$ cat src/rtl/frontend_pkg.sv
// Shared front-end definitions for the fetch/decode boundary.
//   INSTR_W      : instruction word width
//   PC_W         : PC width carried by fetch_lane_t
//   fetch_lane_t : one fetch lane {valid, pc, instr}
//   popcount     : number of set bits in a lane mask (up to 64 lanes)
package frontend_pkg;

  localparam int unsigned INSTR_W = 32;
  localparam int unsigned PC_W    = 32;

  typedef struct packed {
    logic               valid;
    logic [PC_W-1:0]    pc;
    logic [INSTR_W-1:0] instr;
  } fetch_lane_t;

  function automatic int unsigned popcount(input logic [63:0] mask);
    int unsigned n;
    n = 0;
    for (int unsigned i = 0; i < 64; i++) begin
      n = n + 32'(mask[i]);
    end
    return n;
  endfunction

endpackage

$ cat src/rtl/fetch_queue_if.sv
// Fetch/decode handshake bundle for fetch_queue.
//   in_valid/in_pc/in_instr : fetch group offered to the queue
//   in_ready                : queue can take a full fetch group
//   out_valid/out_pc/out_instr : lanes presented to decode
//   out_ready               : decode takes every presented lane
//   count                   : queue occupancy
// Modports: slave = queue side, master = fetch/decode side.
interface fetch_queue_if
  import frontend_pkg::*;
#(
  parameter int FETCH_W = 2,
  parameter int DEC_W   = 2,
  parameter int XLEN    = 32,
  parameter int CNT_W   = 4
) ();

  logic [FETCH_W-1:0]         in_valid;
  logic [FETCH_W*XLEN-1:0]    in_pc;
  logic [FETCH_W*INSTR_W-1:0] in_instr;
  logic                       in_ready;
  logic [DEC_W-1:0]           out_valid;
  logic [DEC_W*XLEN-1:0]      out_pc;
  logic [DEC_W*INSTR_W-1:0]   out_instr;
  logic                       out_ready;
  logic [CNT_W-1:0]           count;

  modport slave (
    input  in_valid, in_pc, in_instr, out_ready,
    output in_ready, out_valid, out_pc, out_instr, count
  );

  modport master (
    output in_valid, in_pc, in_instr, out_ready,
    input  in_ready, out_valid, out_pc, out_instr, count
  );

endinterface

$ cat src/rtl/fq_compact.sv
// Combinational lane compaction: valid input lanes are packed, in
// ascending lane order, into output lanes starting at lane 0.
//   in_valid/in_pc/in_instr : raw fetch lanes
//   c_valid/c_pc/c_instr    : compacted lanes (contiguous valid, zero elsewhere)
//   n_valid                 : number of valid lanes
module fq_compact
  import frontend_pkg::*;
#(
  parameter int FETCH_W = 2,
  parameter int XLEN    = 32,
  localparam int N_W    = $clog2(FETCH_W + 1)
) (
  input  logic [FETCH_W-1:0]         in_valid,
  input  logic [FETCH_W*XLEN-1:0]    in_pc,
  input  logic [FETCH_W*INSTR_W-1:0] in_instr,
  output logic [FETCH_W-1:0]         c_valid,
  output logic [FETCH_W*XLEN-1:0]    c_pc,
  output logic [FETCH_W*INSTR_W-1:0] c_instr,
  output logic [N_W-1:0]             n_valid
);

  // rank[i] = number of valid lanes below lane i = destination slot of lane i
  logic [N_W-1:0] rank [FETCH_W];

  always_comb begin
    rank[0] = '0;
    for (int unsigned i = 1; i < FETCH_W; i++) begin
      rank[i] = rank[i-1] + N_W'(in_valid[i-1]);
    end
  end

  always_comb begin
    c_valid = '0;
    c_pc    = '0;
    c_instr = '0;
    for (int unsigned j = 0; j < FETCH_W; j++) begin
      for (int unsigned i = j; i < FETCH_W; i++) begin
        if (in_valid[i] && (rank[i] == N_W'(j))) begin
          c_valid[j]                     = 1'b1;
          c_pc[j*XLEN +: XLEN]           = in_pc[i*XLEN +: XLEN];
          c_instr[j*INSTR_W +: INSTR_W]  = in_instr[i*INSTR_W +: INSTR_W];
        end
      end
    end
  end

  assign n_valid = N_W'(popcount(64'(in_valid)));

endmodule

$ cat src/rtl/fetch_queue.sv
// Instruction queue between fetch and decode. Decouples fetch and decode
// lane counts, compacts invalid fetch lanes on entry and absorbs decode
// back-pressure. A flush discards all contents.
//   clk, reset : clock, synchronous active-high reset
//   flush      : redirect flush, beats enqueue/dequeue that cycle
//   bus        : fetch_queue_if slave (fetch group in, decode lanes out, count)
// Optional: define FETCH_QUEUE_BYPASS_EN for 0-cycle bypass when empty.
module fetch_queue
  import frontend_pkg::*;
#(
  parameter int FETCH_W = 2,
  parameter int DEC_W   = 2,
  parameter int XLEN    = 32,
  parameter int DEPTH   = 8,
  parameter int CNT_W   = $clog2(DEPTH + 1)
) (
  input logic clk,
  input logic reset,
  input logic flush,
  fetch_queue_if.slave bus
);

  localparam int IDX_W = $clog2(DEPTH);
  localparam int PTR_W = IDX_W + 1;
  localparam int N_W   = $clog2(FETCH_W + 1);

  logic [XLEN-1:0]    mem_pc    [DEPTH];
  logic [INSTR_W-1:0] mem_instr [DEPTH];
  logic [PTR_W-1:0]   head, tail;
  logic [CNT_W-1:0]   count;

  logic [FETCH_W-1:0]         c_valid;
  logic [FETCH_W*XLEN-1:0]    c_pc;
  logic [FETCH_W*INSTR_W-1:0] c_instr;
  logic [N_W-1:0]             n_in;
  logic [CNT_W-1:0]           n_in_c, n_skip, n_enq, n_deq;
  logic                       do_enq;

  logic [DEC_W-1:0]         q_valid;
  logic [DEC_W*XLEN-1:0]    q_pc;
  logic [DEC_W*INSTR_W-1:0] q_instr;
  logic [IDX_W-1:0]         rd_idx [DEC_W];
  logic [IDX_W-1:0]         wr_idx [FETCH_W];
  logic [FETCH_W-1:0]       wr_en;

  fq_compact #(.FETCH_W(FETCH_W), .XLEN(XLEN)) u_compact (
    .in_valid (bus.in_valid),
    .in_pc    (bus.in_pc),
    .in_instr (bus.in_instr),
    .c_valid  (c_valid),
    .c_pc     (c_pc),
    .c_instr  (c_instr),
    .n_valid  (n_in)
  );

  // Wrap-bit pointers: the difference is the occupancy, DEPTH when full.
  assign count     = CNT_W'(tail - head);
  assign bus.count = count;
  assign bus.in_ready = (CNT_W'(DEPTH) - count) >= CNT_W'(FETCH_W);
  assign n_in_c    = CNT_W'(n_in);

  always_comb begin
    q_valid = '0;
    q_pc    = '0;
    q_instr = '0;
    for (int unsigned i = 0; i < DEC_W; i++) begin
      rd_idx[i] = head[IDX_W-1:0] + IDX_W'(i);
      if (CNT_W'(i) < count) begin
        q_valid[i]                     = 1'b1;
        q_pc[i*XLEN +: XLEN]           = mem_pc[rd_idx[i]];
        q_instr[i*INSTR_W +: INSTR_W]  = mem_instr[rd_idx[i]];
      end
    end
  end

`ifdef FETCH_QUEUE_BYPASS_EN
  localparam int BX = FETCH_W + DEC_W;
  logic                   byp_active;
  logic [BX-1:0]          byp_valid;
  logic [BX*XLEN-1:0]     byp_pc;
  logic [BX*INSTR_W-1:0]  byp_instr;

  assign byp_active = (count == '0) && !flush && !reset;
  assign byp_valid  = BX'(c_valid);
  assign byp_pc     = (BX*XLEN)'(c_pc);
  assign byp_instr  = (BX*INSTR_W)'(c_instr);
  // Lanes taken by decode straight from the input are not written.
  assign n_skip = (byp_active && bus.out_ready)
                ? ((n_in_c < CNT_W'(DEC_W)) ? n_in_c : CNT_W'(DEC_W)) : '0;

  always_comb begin
    bus.out_valid = q_valid;
    bus.out_pc    = q_pc;
    bus.out_instr = q_instr;
    if (byp_active) begin
      bus.out_valid = byp_valid[DEC_W-1:0];
      bus.out_pc    = byp_pc[DEC_W*XLEN-1:0];
      bus.out_instr = byp_instr[DEC_W*INSTR_W-1:0];
    end
  end
`else
  assign n_skip        = '0;
  assign bus.out_valid = q_valid;
  assign bus.out_pc    = q_pc;
  assign bus.out_instr = q_instr;
`endif

  assign do_enq = bus.in_ready && (|bus.in_valid);
  assign n_enq  = do_enq ? (n_in_c - n_skip) : '0;
  assign n_deq  = bus.out_ready ? CNT_W'(popcount(64'(q_valid))) : '0;

  always_comb begin
    wr_en = '0;
    for (int unsigned k = 0; k < FETCH_W; k++) begin
      wr_idx[k] = tail[IDX_W-1:0] + IDX_W'(k) - IDX_W'(n_skip);
      wr_en[k]  = do_enq && c_valid[k] && (CNT_W'(k) >= n_skip);
    end
  end

  always_ff @(posedge clk) begin
    if (reset || flush) begin
      head <= '0;
      tail <= '0;
    end else begin
      for (int unsigned k = 0; k < FETCH_W; k++) begin
        if (wr_en[k]) begin
          mem_pc[wr_idx[k]]    <= c_pc[k*XLEN +: XLEN];
          mem_instr[wr_idx[k]] <= c_instr[k*INSTR_W +: INSTR_W];
        end
      end
      tail <= tail + PTR_W'(n_enq);
      head <= head + PTR_W'(n_deq);
    end
  end

endmodule
$ cat src/flat_wrapper.sv
// flat-port wrapper written by rule: the top's interface ports become plain ports
module fetch_queue_flat import frontend_pkg::*;
#(
  parameter int FETCH_W = 2,
  parameter int DEC_W   = 2,
  parameter int XLEN    = 32,
  parameter int DEPTH   = 8,
  parameter int CNT_W   = $clog2(DEPTH + 1)
)
  (clk, reset, flush, bus_in_valid, bus_in_pc, bus_in_instr, bus_out_ready, bus_in_ready, bus_out_valid, bus_out_pc, bus_out_instr, bus_count);
  fetch_queue_if #(.FETCH_W(FETCH_W), .DEC_W(DEC_W), .XLEN(XLEN), .CNT_W(CNT_W)) bus_i ();
  input logic clk;
  input logic reset;
  input logic flush;
  input wire logic [$bits(bus_i.in_valid)-1:0] bus_in_valid;
  input wire logic [$bits(bus_i.in_pc)-1:0] bus_in_pc;
  input wire logic [$bits(bus_i.in_instr)-1:0] bus_in_instr;
  input wire logic [$bits(bus_i.out_ready)-1:0] bus_out_ready;
  output wire logic [$bits(bus_i.in_ready)-1:0] bus_in_ready;
  output wire logic [$bits(bus_i.out_valid)-1:0] bus_out_valid;
  output wire logic [$bits(bus_i.out_pc)-1:0] bus_out_pc;
  output wire logic [$bits(bus_i.out_instr)-1:0] bus_out_instr;
  output wire logic [$bits(bus_i.count)-1:0] bus_count;
  assign bus_i.in_valid = bus_in_valid;
  assign bus_i.in_pc = bus_in_pc;
  assign bus_i.in_instr = bus_in_instr;
  assign bus_i.out_ready = bus_out_ready;
  assign bus_in_ready = bus_i.in_ready;
  assign bus_out_valid = bus_i.out_valid;
  assign bus_out_pc = bus_i.out_pc;
  assign bus_out_instr = bus_i.out_instr;
  assign bus_count = bus_i.count;
  fetch_queue #(.FETCH_W(FETCH_W), .DEC_W(DEC_W), .XLEN(XLEN), .DEPTH(DEPTH), .CNT_W(CNT_W)) u_core (.clk(clk), .reset(reset), .flush(flush), .bus(bus_i));
endmodule
$ cat config.mk
export PLATFORM = ihp-sg13g2
export DESIGN_NAME = fetch_queue_flat
export DESIGN_NICKNAME = d
export VERILOG_FILES = /design/src/rtl/frontend_pkg.sv /design/src/rtl/fetch_queue_if.sv /design/src/rtl/fq_compact.sv /design/src/rtl/fetch_queue.sv /design/src/flat_wrapper.sv
export SDC_FILE = /design/constraint.sdc
export NUM_CORES = 1
export LEC_CHECK = 0
export ABC_AREA = 1
export BUFFER_PORTS_ARGS = -buffer_cell sg13g2_buf_2
export CORE_ASPECT_RATIO = 0.7
export CORE_UTILIZATION = 50
export DETAILED_ROUTE_END_ITERATION = 7
export PLACE_DENSITY = 0.66
export SYNTH_ARGS = -nofsm -noshare
export SYNTH_HDL_FRONTEND = slang
export SYNTH_SLANG_ARGS = --single-unit
export TNS_END_PERCENT = 20
$ cat constraint.sdc
create_clock -name clk -period 2.45 [get_ports clk]
set_input_delay 0.1225 -clock clk [delete_from_list [all_inputs] [get_ports clk]]
set_output_delay 0.1225 -clock clk [all_outputs]
set_load 0.05 [all_outputs]
== After elaboration in Yosys (flattened, before gate mapping) ==
Memories as Yosys holds them, arrays and structs flattened. A register that Yosys moved wholly into a read port is not among the register bits.
Cells that the tools add are included.

* Add/subtract/negate cells: 8
* Multipliers: 0
* Div/mod/pow operators: 0
* $lt $le $gt $ge: 3
* Eq/ne operators: 0
* Shift-type cells: 0
* Mux-type cells: 25
* Bitwise operators: 0
* Reductions and logical operators: 8

{| class="wikitable"
|+ Operator list
! kind !! number
|-
| 32-bit 2-to-1 mux || 10
|-
| 1-bit 2-to-1 mux || 11
|-
| 4-bit adder || 2
|-
| 1-bit by 4-bit < comparator with 1-bit output (first input constant) || 2
|-
| 3-bit by 1-bit adder with 3-bit output (second input constant) || 2
|-
| 3-bit 2-to-1 mux || 2
|-
| 1-bit logical AND || 5
|-
| 1-bit by 1-bit adder with 2-bit output || 2
|-
| 4-bit by 2-bit >= comparator with 1-bit output (second input constant) || 1
|-
| 4-bit 2-to-1 mux || 1
|-
| 4-bit subtractor || 1
|-
| 4-bit subtractor (first input constant) || 1
|-
| 2-bit zero test || 1
|-
| 2-bit 2-to-1 mux || 1
|-
| 2-bit OR reduction || 1
|-
| 1-bit logical OR || 1
|}

* Register bits after elaboration: 8
* Latch bits: 0
* Bits in writable memories: 512
* Bits in read-only memories: 0
* Input bits: 134
* Output and inout bits: 135
* Word-level logic and storage cells: 48
* Memories: 2

{| class="wikitable"
|+ Memories
! memory !! words !! bits a word !! read ports !! clocked after Yosys merged registers in !! write ports !! line !! text
|-
| u_core.mem_instr || 8 || 32 || 2 || 1 || 2 || fetch_queue.sv:28 || <nowiki>logic [INSTR_W-1:0] mem_instr [DEPTH];</nowiki>
|-
| u_core.mem_pc || 8 || 32 || 2 || 1 || 2 || fetch_queue.sv:27 || <nowiki>logic [XLEN-1:0] mem_pc [DEPTH];</nowiki>
|}

== Longest topological paths before layout ==
* Depth in word-level cells: 8
* Depth in mapped cells: 21
* Depth with buffers taken out: 15

== By module ==
From an unflattened synthesis, not the netlist that was laid out.

* Cells, all modules: 4698
* Area total of the unflattened synthesis: 64561.4 um2

{| class="wikitable"
|+ Modules (own cells, without submodules)
! module !! times used !! cells an instance !! area each (um2) !! sequential area each (um2)
|-
| fetch_queue || 1 || 4408 || 62017.6 || 25474.2
|-
| fq_compact || 1 || 290 || 2543.8 || 0.0
|}

== Worst setup path before layout ==
Ideal clock, no wire load.

* Kind: register to register
* From: register u_core.tail[0]
* To: memory u_core.mem_instr[4][0]
* Library setup time: 0.122 ns
* Arrival time: 1.826 ns
* Data required time: 2.328 ns
* Setup slack: 0.501 ns
* Cell stages (with the launch flop): 18
* Buffers on the path: 6
* Clock period less this slack: 1.949 ns
* Path through: dfrbpq_1 -> buf_8 -> xor2_1 -> nor2b_1 -> inv_1 -> nand2_2 -> nand2_2 -> and2_2 -> nand2_2 -> buf_8 -> nor2_2 -> buf_8 -> nor2_2 -> buf_8 -> inv_8 -> buf_16 -> buf_16 -> o21ai_1

{| class="wikitable"
|+ RTL lines
! what !! line !! text
|-
| start: declaration || fetch_queue.sv:29 || <nowiki>logic [PTR_W-1:0] head, tail;</nowiki>
|-
| start signal: assignment || fetch_queue.sv:131 || <nowiki>tail <= tail + PTR_W'(n_enq);</nowiki>
|-
| end: declaration || fetch_queue.sv:28 ||
|}

== Worst setup path after layout ==
* From: register u_core.head[1]
* To: output bus_out_pc[33]

* Longest elaborated chain between the ends: 3
* Elaborated cells on any way between the ends: 5
* Classes of those cells: add/sub (2); order compare (1); mux (1); memory (1)

{| class="wikitable"
|+ Ends and longest elaborated chain
! what !! line !! text
|-
| start: declaration || fetch_queue.sv:29 ||
|-
| start signal: assignment || fetch_queue.sv:132 || <nowiki>head <= head + PTR_W'(n_deq);</nowiki>
|-
| 4-bit subtractor or 3-bit by 1-bit adder with 3-bit output (tied branches) || fetch_queue.sv:57, fetch_queue.sv:67 ||
|-
| 1-bit by 4-bit < comparator with 1-bit output or memory 8 x 32 bit (tied branches) || -- ||
|-
| 32-bit 2-to-1 mux * || fetch_queue.sv:68 || <nowiki>if (CNT_W'(i) < count) begin</nowiki>
|-
| end: declaration || flat_wrapper.sv:21 || <nowiki>output wire logic [$bits(bus_i.out_pc)-1:0] bus_out_pc;</nowiki>
|}

Every way passes the cells marked *; elsewhere a longest branch is shown, timed or not.

==> key figures <==
Status
  – Outcome: complete, but fails checks
  – Failing checks: max-fanout violations

Place
  – DP HPWL: around 130000 um
  – Routability cong.: 0.526
  – I/O Buffers: 268
  – Post-Place Cell Area: 0.0634 mm^2

Yosys
  – Yosys warnings: 1
  – Yosys top cell area share: roughly 44%
  – Synth cell types: 35
  – Avg Cell Area, Syn: roughly 14 um^2
  – Syn Inst Count: 4118
  – FF+latch count, synth: 520
  – Mapped Area: approximately 0.058 mm^2
  – Sequential share of the synthesized area: 44.2%
  – Synth area leaders: dfrbpq_1 44%, a22oi_1 14%, o21ai_1 9.8%, inv_1 5.3%, nand2_1 5.1%
  – Cell taking the most area after synthesis: dfrbpq_1

Die
  – Core area: approximately 0.11 mm^2
  – I/O pins: 269
  – Tapcells: 0
  – Initial core utilization: 50.9%
  – Die ar.: approximately 0.14 mm^2
  – Chip height: 319 um
  – FP Rows: 74
  – Horiz. Die Dim: 441 um

Power and ir drop
  – Leakage: ~3200 nW
  – Pwr Density: between 400 and 500 mW/mm^2
  – Power, Total: 27.7 mW
  – IR drop worst, VDD: between 10 and 15 mV

Timing
  – Final setup fails: 0
  – F_max: between 400 and 500 MHz
  – Final period util: roughly 94%
  – Final Skew: 0.00883 ns
  – Final Hold Viols: 0
  – Relative slew slack: between 70% and 80%
  – Final Slew Violations: 0
  – Worst Tran Pin Value: ~0.73 ns
  – WHS: 0.129 ns
  – Post-route minimum period: 2.31 ns
  – Max-fanout violation count: 1

Clocking
  – H-Tree Depth: 4
  – CTS tree: built
  – Max Root-Sink Buffers: 3
  – Root buf cell: buf_16
  – Clock slew at reported path FFs: 0.03 ns
  – Total CTS buffers: 82
  – Clock Latency Late Sink: 0.34 ns
  – Sinks on Clock Net: 520

Detailed routing
  – Routed Metal4 length: 14100 um
  – DRT Pass-1 Iters: 5
  – WL/cell: 35.0 um
  – DRT iter0 DRCs: 2816
  – Via density per instance: 6.68
  – Via count: 33946
  – Wire length on Metal3: around 83000 um
  – Post-route ant nets: 0
  – Detailed Route WL: 178000 um
  – Residual DRC: 0
  – Metal2 WL: between 70000 and 80000 um

Final layout
  – Most frequent cells in the layout: 755 x a22oi_1, 622 x o21ai_1, 557 x inv_1
  – Synth-to-layout area growth: 17.8%
  – Final instance area: 0.0680 mm^2
  – Nets: 5201
  – # fillers: 6248
  – ANT cells: 0
  – Share of cells above drive strength 1: between 10 and 15%
  – Leading cell type in the layout, fill and taps excluded: a22oi_1

Setup path
  – Arrival time at the worst endpoint: 2.19 ns
  – Crit path cell chain: nand2_1 > buf_1 > nor2_1 > nor2_2 > buf_2 > buf_2 > buf_1 > a21o_1 > a21oi_1 > buf_2
  – Critical path class: flip-flop to primary output
  – Worst Setup End Kind: primary output
  – Crit path largest cell delay: 0.24 ns
  – Max Fanout on Critical Path: 8
  – Worst path slowest cell: dfrbpq_1
  – Nature of the critical path startpoint: flip-flop
  – Req. time, crit path: ~2.3 ns
  – CP dominant cell by count: buf_2

Global route
  – Initial antenna violation count: 0
  – GR Overflow Total: 0
  – First-pass GRT wire length: 257000 um
  – GRT Util Overall: 15.8%
  – Largest net degree at the start of global routing: 17
  – Number of global-route vias before repair: 32514

Job
  – Max-cap violations: 0

Hold path
  – Worst min path class: input pin to flip-flop
state kept, by name, summed over array words and instances (netlist names):
register	flops
u_core.tail	4
u_core.mem_pc	256
u_core.mem_instr	256
u_core.head	4
where the power goes:
part | total [mW] | internal [mW] | switching [mW]
Combinational | 4.92 | 1.68 | 3.24
Sequential | 14.2 | 13.4 | 0.806
Clock | 8.63 | 5.74 | 2.88
Total | 27.7 | 20.8 | 6.93
worst max-delay path: cells and delay by family, from the launching register on:
family / cells / cell delay, ns
AND/OR/NAND/NOR: 3 / 0.38
AO/OA/AOI/OAI: 2 / 0.24
flip-flops: 1 / 0.24
buffers and inverters: 5 / 0.99
kinds of logic (layout without fill, tap and decap cells):
logic type	count (synthesis)	after routing	share of synthesized area, %
XOR/XNOR	6	6	0.151
AND/OR/NAND/NOR	1074	1074	15.9
flip-flops	520	520	44.2
AO/OA/AOI/OAI	1466	1466	25.6
other	1	520	0.0126
buffers and inverters	1051	1494	14.1
metal layers:
layer	up-vias	global-route usage [%]	part of all wire, %
Metal5	-	0.0529	0.36
Metal4	74	0.961	7.9
Metal3	1920	27.0	47
Metal2	15906	36.2	45
Metal1	16046	-	-
final timing paths:
check                                     startpoint  slack, ns  cells after the start                   end
worst max-delay path                  u_core.head[1]       0.14                     10        bus_out_pc[33]
worst min-delay path                   bus_out_ready       0.13                      5        u_core.head[1]
worst max register to register        u_core.tail[1]       0.15                     14  u_core.mem_pc[7][19]
worst min register to register  u_core.mem_pc[7][10]       0.31                      2  u_core.mem_pc[7][10]
per-stage QoR:
step / util [%] / setup TNS [ns] / cells / worst slack [ns]
after floorplan: - / 0 / 4637 / 0.501
after global placement: 55.9 / 0 / 4979 / 0.228
after detailed placement: 55.9 / 0 / 4979 / 0.201
after CTS: 59.8 / -0.00630 / 5078 / -0.00630
after global routing: 59.9 / -0.00523 / 5080 / -0.00523
final: 59.9 / 0 / 5080 / 0.138
synth_stat cells:
cell type,n
a22oi_1,755
o21ai_1,622
inv_1,562
dfrbpq_1,520
nand2_1,407
buf_1,301
nor2_1,221
nand3_1,136
and3_1,78
buf_2,78
a21oi_1,59
nand4_1,52
buf_8,51
nor4_1,50
buf_4,45
nor3_1,42
nor2b_1,27
nor2_2,22
a21o_1,20
nand2_2,14
nand2b_1,9
a221oi_1,8
and4_1,8
buf_16,5
xnor2_1,4
and2_1,3
inv_2,3
inv_4,3
inv_8,3
or2_1,3
a21oi_2,2
xor2_1,2
and2_2,1
nor3_2,1
tiehi,1
final cells by class:
cell class              instances  area [um^2]  share of cell area [%]
clock buffers                  97         4400                    6.47
inverters                     571         3180                    4.68
multi-input cells            2546        24100                    35.4
flip-flops and latches        520        25500                    37.5
tie cells                     520         3770                    5.55
repair buffers                826         7070                    10.4
repair_timing:
item                       in CTS  in global routing
resized for setup              15                 41
setup buffers                   0                  2
hold endpoints to repair        1                  0
hold buffers                    2                  0
setup endpoints to repair      77                121
Note: power is estimated with default switching activity, not from simulation.
